==> src/rtl/rf_arb_pkg.sv <==
// Shared constants for the register-file write-port arbiter.
package rf_arb_pkg;
    localparam int NREGS = 16;
    localparam int REG_IDW = 4;
    localparam logic [REG_IDW-1:0] ZERO_REG = 4'd0;
    localparam int DEFAULT_DW = 16;
    localparam int GIDX_W = 3;
endpackage

==> src/rtl/rf_wr_arbiter_rr_pick.sv <==
// Combinational round-robin picker: first valid requester at or after ptr, wrapping.
module rr_pick #(
    parameter int NREQ = 4,
    parameter int PW = (NREQ > 1) ? $clog2(NREQ) : 1
) (
    input  logic [NREQ-1:0] valid,
    input  logic [PW-1:0]   ptr,
    output logic [NREQ-1:0] grant,
    output logic [PW-1:0]   idx,
    output logic            any_grant
);

    logic [PW-1:0] cand;

    // Walk the search order backwards so the candidate closest to ptr overrides the rest.
    always_comb begin
        grant = '0;
        idx = '0;
        any_grant = 1'b0;
        cand = '0;
        for (int k = NREQ - 1; k >= 0; k--) begin
            cand = PW'((int'(ptr) + k) % NREQ);
            if (valid[cand]) begin
                grant = '0;
                grant[cand] = 1'b1;
                idx = cand;
                any_grant = 1'b1;
            end
        end
    end

endmodule

==> src/rtl/rf_wr_arbiter.sv <==
// Round-robin arbiter sharing the register-file write port; registers the winning
// write for the decoder and drops writes to R0.
module rf_wr_arbiter
    import rf_arb_pkg::*;
#(
    parameter int NREQ = 4,
    parameter int DW = DEFAULT_DW
) (
    input  logic                    clk,
    input  logic                    rst,
    input  logic                    stall,
    input  logic [NREQ-1:0]         req_valid,
    input  logic [REG_IDW*NREQ-1:0] req_id,
    input  logic [DW*NREQ-1:0]      req_data,
    output logic [NREQ-1:0]         req_ready,
    output logic                    wr_en,
    output logic [REG_IDW-1:0]      wr_id,
    output logic [DW-1:0]           wr_data,
    output logic [GIDX_W-1:0]       grant_idx,
    output logic                    dropped_r0
);

    localparam int PW = (NREQ > 1) ? $clog2(NREQ) : 1;

    logic [PW-1:0]      ptr;
    logic [PW-1:0]      pick_idx;
    logic [NREQ-1:0]    pick_valid;
    logic [NREQ-1:0]    pick_grant;
    logic               pick_any;
    logic [REG_IDW-1:0] sel_id;
    logic [DW-1:0]      sel_data;

    assign pick_valid = (stall || rst) ? '0 : req_valid;
    assign req_ready  = pick_grant;

    rr_pick #(.NREQ(NREQ), .PW(PW)) u_pick (
        .valid     (pick_valid),
        .ptr       (ptr),
        .grant     (pick_grant),
        .idx       (pick_idx),
        .any_grant (pick_any)
    );

    always_comb begin
        sel_id = '0;
        sel_data = '0;
        for (int i = 0; i < NREQ; i++) begin
            if (pick_grant[i]) begin
                sel_id = req_id[i*REG_IDW +: REG_IDW];
                sel_data = req_data[i*DW +: DW];
            end
        end
    end

    // An R0 write is still consumed and advances the pointer, it just never reaches the decoder.
    always_ff @(posedge clk or posedge rst) begin
        if (rst) begin
            ptr <= '0;
            wr_en <= 1'b0;
            wr_id <= '0;
            wr_data <= '0;
            grant_idx <= '0;
            dropped_r0 <= 1'b0;
        end else begin
            wr_en <= 1'b0;
            dropped_r0 <= 1'b0;
            if (pick_any) begin
                grant_idx <= GIDX_W'(pick_idx);
                if (pick_idx == PW'(NREQ - 1))
                    ptr <= '0;
                else
                    ptr <= pick_idx + 1'b1;
                if (sel_id == ZERO_REG) begin
                    dropped_r0 <= 1'b1;
                end else begin
                    wr_en <= 1'b1;
                    wr_id <= sel_id;
                    wr_data <= sel_data;
                end
            end
        end
    end

endmodule
==> config.mk <==
export PLATFORM = ihp-sg13g2
export DESIGN_NAME = rf_wr_arbiter
export DESIGN_NICKNAME = d
export VERILOG_FILES = /design/src/rtl/rf_arb_pkg.sv /design/src/rtl/rf_wr_arbiter_rr_pick.sv /design/src/rtl/rf_wr_arbiter.sv
export SDC_FILE = /design/constraint.sdc
export NUM_CORES = 1
export LEC_CHECK = 0
export BUFFER_PORTS_ARGS = -buffer_cell sg13g2_buf_4
export CAP_MARGIN = 20
export CORE_ASPECT_RATIO = 0.5
export CORE_MARGIN = 22
export CORE_UTILIZATION = 40
export CTS_CLUSTER_DIAMETER = 40
export DETAILED_ROUTE_END_ITERATION = 8
export HOLD_SLACK_MARGIN = 0.05
export PLACE_DENSITY_LB_ADDON = 0.08
export SLEW_MARGIN = 10
export SYNTH_ARGS = -nofsm -noshare
export SYNTH_HDL_FRONTEND = slang
export SYNTH_HIERARCHICAL = 1
export SYNTH_SLANG_ARGS = --single-unit
==> constraint.sdc <==
create_clock -name clk -period 1.75 [get_ports clk]
set_input_delay 0.2625 -clock clk [delete_from_list [all_inputs] [get_ports clk]]
set_output_delay 0.2625 -clock clk [all_outputs]
set_load 0.03 [all_outputs]
# ---- Word-level counts from Yosys, hierarchy flattened
# Cells that the tools add are included.
dict set report word_totals {
  ramBits 0
  mem_bits_ro 0
  ff_bits 26
  wordCells 69
  mem_count 0
  latchBits 0
}
dict set report op_classes {
  bitwise 1
  div_mod_pow 0
  n_reduce_logical 7
  eq_ne 1
  add_sub_neg 4
  n_lt_le_gt_ge 8
  n_shift 0
  multipliers 0
  n_mux 42
}
# operator n
set ops {}
lappend ops {{two-way mux 16 bit} 4}
lappend ops {{two-way mux 4 bit} 9}
lappend ops {{two-way mux 1 bit} 16}
lappend ops {{less-than comparator 2 x 3 -> 1 bit (second input constant)} 4}
lappend ops {{two-way mux 2 bit} 5}
lappend ops {{binary-select mux 1 bit (select 2 bit)} 4}
lappend ops {{demux 1 bit (select 2 bit)} 4}
lappend ops {{greater-or-equal comparator 2 x 1 -> 1 bit (second input constant)} 4}
lappend ops {{adder 2 x 1 -> 2 bit (second input constant)} 2}
lappend ops {{adder 2 bit (second input constant)} 2}
lappend ops {{logical AND 1 bit} 4}
lappend ops {{logical NOT 4 bit} 1}
lappend ops {{equality test 2 bit (second input constant)} 1}
lappend ops {{AND reduction 2 bit} 1}
lappend ops {{logical OR 1 bit} 1}
lappend ops {{NOT 1 bit} 1}

# ---- Logic depth before layout (Yosys ltp)
# Gate-level depths: netlist of the first run.
dict set report depth {
  word_depth 16
  mapped_depth 12
  depth_no_buf 10
}

# ---- Hierarchy
# The synthesis of the first run kept the hierarchy.
# module seq_area_each_um2 area_each_um2 n_inst cells_each
set modules_own_cells {}
lappend modules_own_cells {rf_wr_arbiter 1273.7 3147.2 1 192}
lappend modules_own_cells {rr_pick 0.0 312.1 1 32}

# ---- Worst setup path before layout of the first run
# No wires, ideal clock.
dict set report synth_path {
  path_kind {input port to flip-flop}
  startpoint {input stall}
  endpoint {register wr_data[12]}
  path_slack_ns -0.299
  t_required_ns 1.632
  n_path_buf 2
  cell_stages 11
  setup_ns 0.118
  arrival_ns 1.931
  cell_sequence {nor2_1 and2_1 a21o_1 a221oi_1 buf_8 nand3b_1 nand3_1 a22oi_1 a21oi_2 buf_8 mux2_1}
}
# element line_no
set synth_lines {}
lappend synth_lines {{start, declared} rf_wr_arbiter.sv:11} ;# input logic stall,
lappend synth_lines {{logical OR 1 bit *} rf_wr_arbiter.sv:33} ;# assign pick_valid = (stall || rst) ? '0 : req_valid;
lappend synth_lines {{two-way mux 4 bit *} rf_wr_arbiter.sv:33}
lappend synth_lines {{net pick_valid[2]} rf_wr_arbiter.sv:27} ;# logic [NREQ-1:0] pick_valid;
lappend synth_lines {{binary-select mux 1 bit (select 2 bit)} rf_wr_arbiter_rr_pick.sv:23} ;# if (valid[cand]) begin
lappend synth_lines {{two-way mux 1 bit (implied by the code)} rf_wr_arbiter_rr_pick.sv:23}
lappend synth_lines {{two-way mux 4 bit (3 in series)} rf_wr_arbiter_rr_pick.sv:23}
lappend synth_lines {{two-way mux 4 bit *} rf_wr_arbiter_rr_pick.sv:23}
lappend synth_lines {{net req_ready[1]} rf_wr_arbiter.sv:15} ;# output logic [NREQ-1:0] req_ready,
lappend synth_lines {{two-way mux 4 bit (3 in series)} rf_wr_arbiter.sv:48} ;# if (pick_grant[i]) begin
lappend synth_lines {{logical NOT 4 bit} rf_wr_arbiter.sv:73} ;# if (sel_id == ZERO_REG) begin
lappend synth_lines {{NOT 1 bit (no line)} --}
lappend synth_lines {{AND reduction 2 bit (no line)} --}
lappend synth_lines {{end signal, assigned} rf_wr_arbiter.sv:78} ;# wr_data <= sel_data;
lappend synth_lines {{end, declared} rf_wr_arbiter.sv:18} ;# output logic [DW-1:0] wr_data,
# Mark *: on every way through the listed nets, which the timed path passes. The rest lies on a longest branch. The select of a mux whose other input is x is not followed.
# A chain may end at the register's enable or synchronous reset.

# ---- Worst setup path after layout of the first run
dict set report layout_path {
  startpoint {input rst}
  endpoint {output req_ready[2]}
}
dict set report layout_via {
  elab_chain_cells 8
}
# element line_no
set layout_rtl {}
lappend layout_rtl {{start, declared} rf_wr_arbiter.sv:10} ;# input logic rst,
lappend layout_rtl {{logical OR 1 bit *} rf_wr_arbiter.sv:33}
lappend layout_rtl {{two-way mux 4 bit *} rf_wr_arbiter.sv:33}
lappend layout_rtl {{net pick_valid[0]} rf_wr_arbiter.sv:27}
lappend layout_rtl {{binary-select mux 1 bit (select 2 bit)} rf_wr_arbiter_rr_pick.sv:23}
lappend layout_rtl {{two-way mux 1 bit (implied by the code)} rf_wr_arbiter_rr_pick.sv:23}
lappend layout_rtl {{two-way mux 4 bit (3 in series)} rf_wr_arbiter_rr_pick.sv:23}
lappend layout_rtl {{two-way mux 4 bit *} rf_wr_arbiter_rr_pick.sv:23}
lappend layout_rtl {{end, declared} rf_wr_arbiter.sv:15}
# Marked as above.

==> results of run 1 <==
-- worst max-delay path: stages --
cell,delay (ns)
buf_4,0.07
nor2_2,0.04
and2_2,0.11
buf_1,0.09
nor3_1,0.12
a221oi_1,0.07
nor2b_1,0.09
buf_1,0.11
buf_2,0.14
buf_2,0.14
buf_4,0.13
-- metal layers --
metal | part of all wire, % | routed length [microns] | vias up | GRT usage [%]
Metal1 | - | - | 1104 | -
Metal2 | 57 | 5840 | 890 | 19.5
Metal3 | 41 | 4140 | 34 | 10.4
Metal4 | 2.0 | 207 | 0 | 0.118
Metal5 | 0 | 0 | - | 0
-- registers in the layout, indices dropped and copies added, names as in the netlist --
| name | flops |
|---|---|
| dropped_r0 | 1 |
| grant_idx | 2 |
| wr_en | 1 |
| wr_id | 4 |
| wr_data | 16 |
| ptr | 2 |
-- worst paths after layout --
check                                          to  slack (ns)  cells past startpoint
hold / removal               wr_id[3]$_DFFE_PP0P_        0.32                      2
hold reg to reg              wr_id[3]$_DFFE_PP0P_        0.32                      2
setup / recovery                     req_ready[2]        0.12                     11
max in group asynchronous    wr_id[0]$_DFFE_PP0P_        1.00                      3
setup reg to reg           wr_data[0]$_DFFE_PP0P_        0.18                     10
min in group asynchronous      ptr[1]$_DFFE_PP0P_        0.46                      2
-- final cells by class --
| type | instances | share of cell area (%) |
|---|---|---|
| multi-input combinational | 166 | 35.3 |
| clock inverter | 2 | 0.201 |
| tie | 1 | 0.134 |
| sequential | 26 | 23.6 |
| clock buffer | 5 | 1.34 |
| inverter | 14 | 1.41 |
| timing repair buffer | 161 | 38.0 |
-- where the power goes --
group	switching (uW)	internal (uW)
logic	326	397
clock network	125	109
registers	57.0	994
-- kinds of logic (layout without fill, tap and decap cells) --
logic type	Yosys count	after routing	share of synthesized area [%]
multiplexers	37	37	19.4
flip-flops	26	26	36.8
other	1	1	0.210
AND/OR/NAND/NOR	73	73	18.5
buffers and inverters	31	182	8.23
AO/OA/AOI/OAI	55	55	16.4
XOR/XNOR	1	1	0.420
-- layout by cell type, fill, tap and decap left out --
cell / synthesis / final
buf_2: 2 / 7
or4_1: 1 / 1
buf_4: 0 / 121
and2_1: 6 / 2
buf_8: 5 / 2
xnor2_1: 1 / 1
dfrbpq_1: 26 / 26
nand2b_1: 4 / 4
buf_1: 10 / 36
mux2_1: 37 / 37
nor2_1: 6 / 4
tielo: 1 / 1
a21oi_1: 5 / 5
nor2_2: 1 / 3
and2_2: 0 / 4
nor2b_2: 1 / 1
nor3_1: 1 / 1
inv_1: 14 / 16
nand3b_1: 4 / 4
a21o_1: 1 / 1
nor2b_1: 20 / 20
a22oi_1: 21 / 21
a221oi_1: 4 / 4
nand2_1: 22 / 22
a21oi_2: 1 / 1
nand3_1: 6 / 6
and3_1: 1 / 1
o21ai_1: 23 / 23
-- what timing repair did --
action / CTS / global route
setup endpoints to repair: 0 / 21
gates resized for setup: 0 / 6
hold buffers: 0 / 0
setup buffers: 0 / 3
hold endpoints to repair: 0 / 0
-- through the flow --
stage,power (uW),cells,cell area [sq um]
6_report,2010,375,5410
5_1_grt,2100,375,5410
4_1_cts,2020,372,5370
3_5_place_dp,1790,365,5290
3_3_place_gp,1770,365,5290
2_1_floorplan,1450,224,3470
==> flow_summary.json, run 1 <==
{
  "grt_overflow": 0,
  "startpoint": "rst",
  "path_clk_slew_ns": 0.05,
  "synth_largest_area_cell": "dfrbpq_1",
  "dp_hpwl_microns": 9010,
  "antenna_left": 0,
  "grt_max_degree": 9,
  "power.density_mw_per_mm2": 371,
  "drive_gt1_share_pct": 37.1,
  "hp-class": "flop to flop",
  "ios": 116,
  "die_h_microns": 110,
  "place_congestion": 0.595,
  "synth_commonest_cells": "mux2_1, dfrbpq_1, o21ai_1, nand2_1, a22oi_1",
  "antenna_found_initial": 0,
  "worstPathArrival_ns": 1.36,
  "whs_ns": 0.315,
  "synthToLayoutAreaGrowth_pct": 56.2,
  "synth_area_leaders": "dfrbpq_1, mux2_1, a22oi_1, o21ai_1, nor2b_1",
  "drv_fanout": 0,
  "synthMostInstantiatedCell": "mux2_1",
  "cts_tree": "done",
  "seqCellArea_sq_mm": 0.00127,
  "critPathRequiredTime_ns": 1.49,
  "cts-root-buf": "buf_4",
  "syn_nets": 311,
  "ir_worst_vdd_mv": 2.17,
  "maxSlewViolCount": 0,
  "path_class": "primary input to primary output",
  "portBuffers": 114,
  "period_needed_ns": 1.63,
  "rows": 17,
  "grtUsageTotal_pct": 7.21,
  "synth-seq-cells": 26,
  "netlist_instances": 224,
  "start_util_pct": 41.1,
  "yosysSeqAreaShare_pct": 36.8,
  "final_core_util_pct": 64.2,
  "drt_iter0_drc": 77,
  "h-tree-depth": 2,
  "finalHoldViolCount": 0,
  "tightest_slew_ns": 0.269,
  "viasPerCell": 5.41,
  "leakagePower_uw": 0.237,
  "core_area_sq_mm": 0.00842,
  "grt_pass1_wl_microns": 15600,
  "multi_input_comb_area_sq_mm": 0.00191,
  "r2r_start": "ptr[1]$_DFFE_PP0P_",
  "skew_ns": 0.00222,
  "netlist_area_sq_mm": 0.00346,
  "period_share_pct": 92.9,
  "finalSetupViolations": 0,
  "nets": 462,
  "min-delay-start": "wr_id[3]$_DFFE_PP0P_",
  "dp_slack_ns": -0.110,
  "design.die.area_sq_mm": 0.0193,
  "syn_avg_cell_area_sq_um": 15.4,
  "die_w_microns": 176,
  "drt_first_pass_iters": 4,
  "slew_headroom_pct": 89.3,
  "endpoint_kind": "primary output",
  "outcome": "finished clean",
  "final.setup.worst_slack_ns": 0.124,
  "taps": 0,
  "start_kind": "primary input",
  "clock_sinks": 26,
  "numCtsBuffers": 5,
  "synth_top_area_share_pct": 36.8,
  "cts_buffer_depth": 2,
  "clkLatencyLatePin_ns": 0.19,
  "totalWireLength_microns": 10200,
  "n_antenna_cell": 0,
  "rsz0062_at_grt": "yes",
  "drc": 0,
  "grt_pass1_vias": 2156,
  "synth_ff_type": "dfrbpq_1",
  "fill_cells": 434,
  "ys_warn_count": 4,
  "netlist-cell-type-count": 26,
  "wl_per_cell_microns": 27.2,
  "cp_max_fo": 8,
  "max_freq_ghz": 0.615,
  "via_count": 2028,
  "maxCapViolCount": 0,
  "setup_tns_ns": 0
}
(Power assumes the default switching activity.)
==> run 2: changes to the inputs <==
- PLACE_DENSITY_LB_ADDON: 0.08 -> 0.05
==> run 2 against run 1 <==
Non-clock buffer count is 14 higher. Final cell count increased by 3.7%. First-iteration DRC count up 14%. Highest routed layer unchanged. Register-to-register slack got worse by 0.05 ns. Fmax shrank 2.7%. Global-route usage down 0.34 points. Flip-flop and latch count stayed put. Clock skew is 0.0011 ns higher. Total power is 0.70% higher. Setup slack worse by 0.046 ns. Sequential share of layout area decreased by 0.60 points. Via count down 0.20%.
==> flow_summary.json, run 2 (synthesis results as in run 1) <==
{
  "min-delay-start": "wr_id[3]$_DFFE_PP0P_",
  "portBuffers": 114,
  "start_kind": "primary input",
  "hp-class": "flop to flop",
  "leakagePower_uw": 0.231,
  "drt_iter0_drc": 88,
  "period_share_pct": 95.5,
  "hold_buffers": 0,
  "cts_tree": "done",
  "mostFrequentLayoutCell": "buf_4",
  "wl_per_cell_microns": 25.2,
  "drive_gt1_share_pct": 37.3,
  "regMostFlops": "wr_data",
  "grt_max_degree": 9,
  "antenna_left": 0,
  "path_cells": "buf_16 -> nor2_2 -> and2_2 -> nand2b_1 -> a221oi_1 -> nor2b_2 -> buf_2 -> nor2_2 -> nand3_1 -> a22oi_1 -> a21oi_2 -> buf_8 -> mux2_1",
  "totalWireLength_microns": 9800,
  "totalPowerFinal_uw": 2020,
  "crit_top_cell": "nor2_2",
  "n_antenna_cell": 0,
  "finalSetupViolations": 0,
  "cts-root-buf": "buf_4",
  "slowest_stage": "a221oi_1",
  "numCtsBuffers": 5,
  "layout_common_cells": "buf_4, buf_1, mux2_1",
  "die_h_microns": 110,
  "top_regs": "wr_data (16), wr_id (4)",
  "endpoint_kind": "flop",
  "tightest_slew_ns": 0.300,
  "h-tree-depth": 2,
  "slew_headroom_pct": 88.0,
  "path_clk_slew_ns": 0.05,
  "r2r_start": "ptr[1]$_DFFE_PP0P_",
  "grtUsageTotal_pct": 6.87,
  "drv_fanout": 0,
  "antenna_found_initial": 0,
  "dp_hpwl_microns": 8820,
  "skew_ns": 0.00330,
  "worstPathArrival_ns": 1.75,
  "cp_max_fo": 8,
  "drt_first_pass_iters": 4,
  "rows": 17,
  "clock_sinks": 26,
  "drc": 0,
  "ios": 116,
  "final_cells": 389,
  "viasPerCell": 5.20,
  "maxCapViolCount": 0,
  "core_area_sq_mm": 0.00842,
  "synthToLayoutAreaGrowth_pct": 60.5,
  "startpoint": "rst",
  "maxSlewViolCount": 0,
  "setup_tns_ns": 0,
  "critPathRequiredTime_ns": 1.83,
  "dp.cells": 378,
  "slowest_delay_ns": 0.16,
  "wl_metal2_microns": 5540,
  "power.density_mw_per_mm2": 364,
  "grt_pass1_wl_microns": 14600,
  "clkLatencyLatePin_ns": 0.20,
  "r2r_slack_ns": 0.13,
  "die_w_microns": 176,
  "finalHoldViolCount": 0,
  "dr_wl_metal3_microns": 3990,
  "grt_pass1_vias": 2035,
  "fill_cells": 417,
  "start_util_pct": 41.1,
  "period_needed_ns": 1.67,
  "cts_buffer_depth": 2,
  "grt_overflow": 0,
  "via_count": 2024,
  "ir_worst_vdd_mv": 6.91,
  "nets": 476,
  "design.die.area_sq_mm": 0.0193,
  "largest_reg_flops": 16,
  "whs_ns": 0.309,
  "path_class": "primary input to flop",
  "taps": 0,
  "place_congestion": 0.582,
  "outcome": "finished clean",
  "max_freq_ghz": 0.598,
  "rsz0062_at_grt": "yes",
  "wl_metal4_microns": 274
}
[run 2: cell types whose count changed in the layout (fill, tap and decap cells not counted), sizes merged]
cell and change:
buf +14
[run 2: layout make-up]
cell class	count	area [sq um]	share of cell area (%)
clock buffers	5	72.6	1.31
flip-flops and latches	26	1280	23.0
tie cells	1	7.26	0.131
repair buffers	175	2200	39.6
inverters	14	76.2	1.37
multi-input cells	166	1910	34.4
clock inverters	2	10.9	0.196
[run 2: stage by stage]
step	setup WS [ns]	instance area (sq um)	util [%]
5_1_grt	-0.00365	5550	66.0
2_1_floorplan	-0.241	3470	-
4_1_cts	0.0578	5450	64.7
3_3_place_gp	-0.0938	5370	63.7
3_5_place_dp	-0.121	5370	63.7
6_report	0.0781	5550	66.0
[run 2: path summary, 6_finish.rpt]
| path | endpoint | cells past startpoint |
|---|---|---|
| setup / recovery | wr_data[10]$_DFFE_PP0P_ | 13 |
| hold reg to reg | wr_id[3]$_DFFE_PP0P_ | 2 |
| min in group asynchronous | wr_id[2]$_DFFE_PP0P_ | 3 |
| setup reg to reg | wr_data[10]$_DFFE_PP0P_ | 11 |
| hold / removal | wr_id[3]$_DFFE_PP0P_ | 2 |
| max in group asynchronous | wr_data[15]$_DFFE_PP0P_ | 5 |
[run 2: timing repair]
action                                  CTS  global route
endpoints found under the setup margin    0            20
resized for setup                         0            13
setup buffers                             0             4
[run 2: power breakdown]
group / switching [uW] / internal [uW]
sequential: 55.6 / 995
combinational: 322 / 413
clock: 127 / 109
[run 2: routing by layer]
metal / share of wire, % / GRT usage, %
Metal3: 41 / 9.96
Metal4: 2.8 / 0
Metal2: 57 / 18.6
Metal5: 0 / 0
[run 2: critical path: cells and delay by family]
kind | cells | cell delay, ns
AOI/OAI and AO/OA | 3 | 0.46
buffers and inverters | 3 | 0.28
muxes | 1 | 0.14
and+or+nand+nor | 6 | 0.62
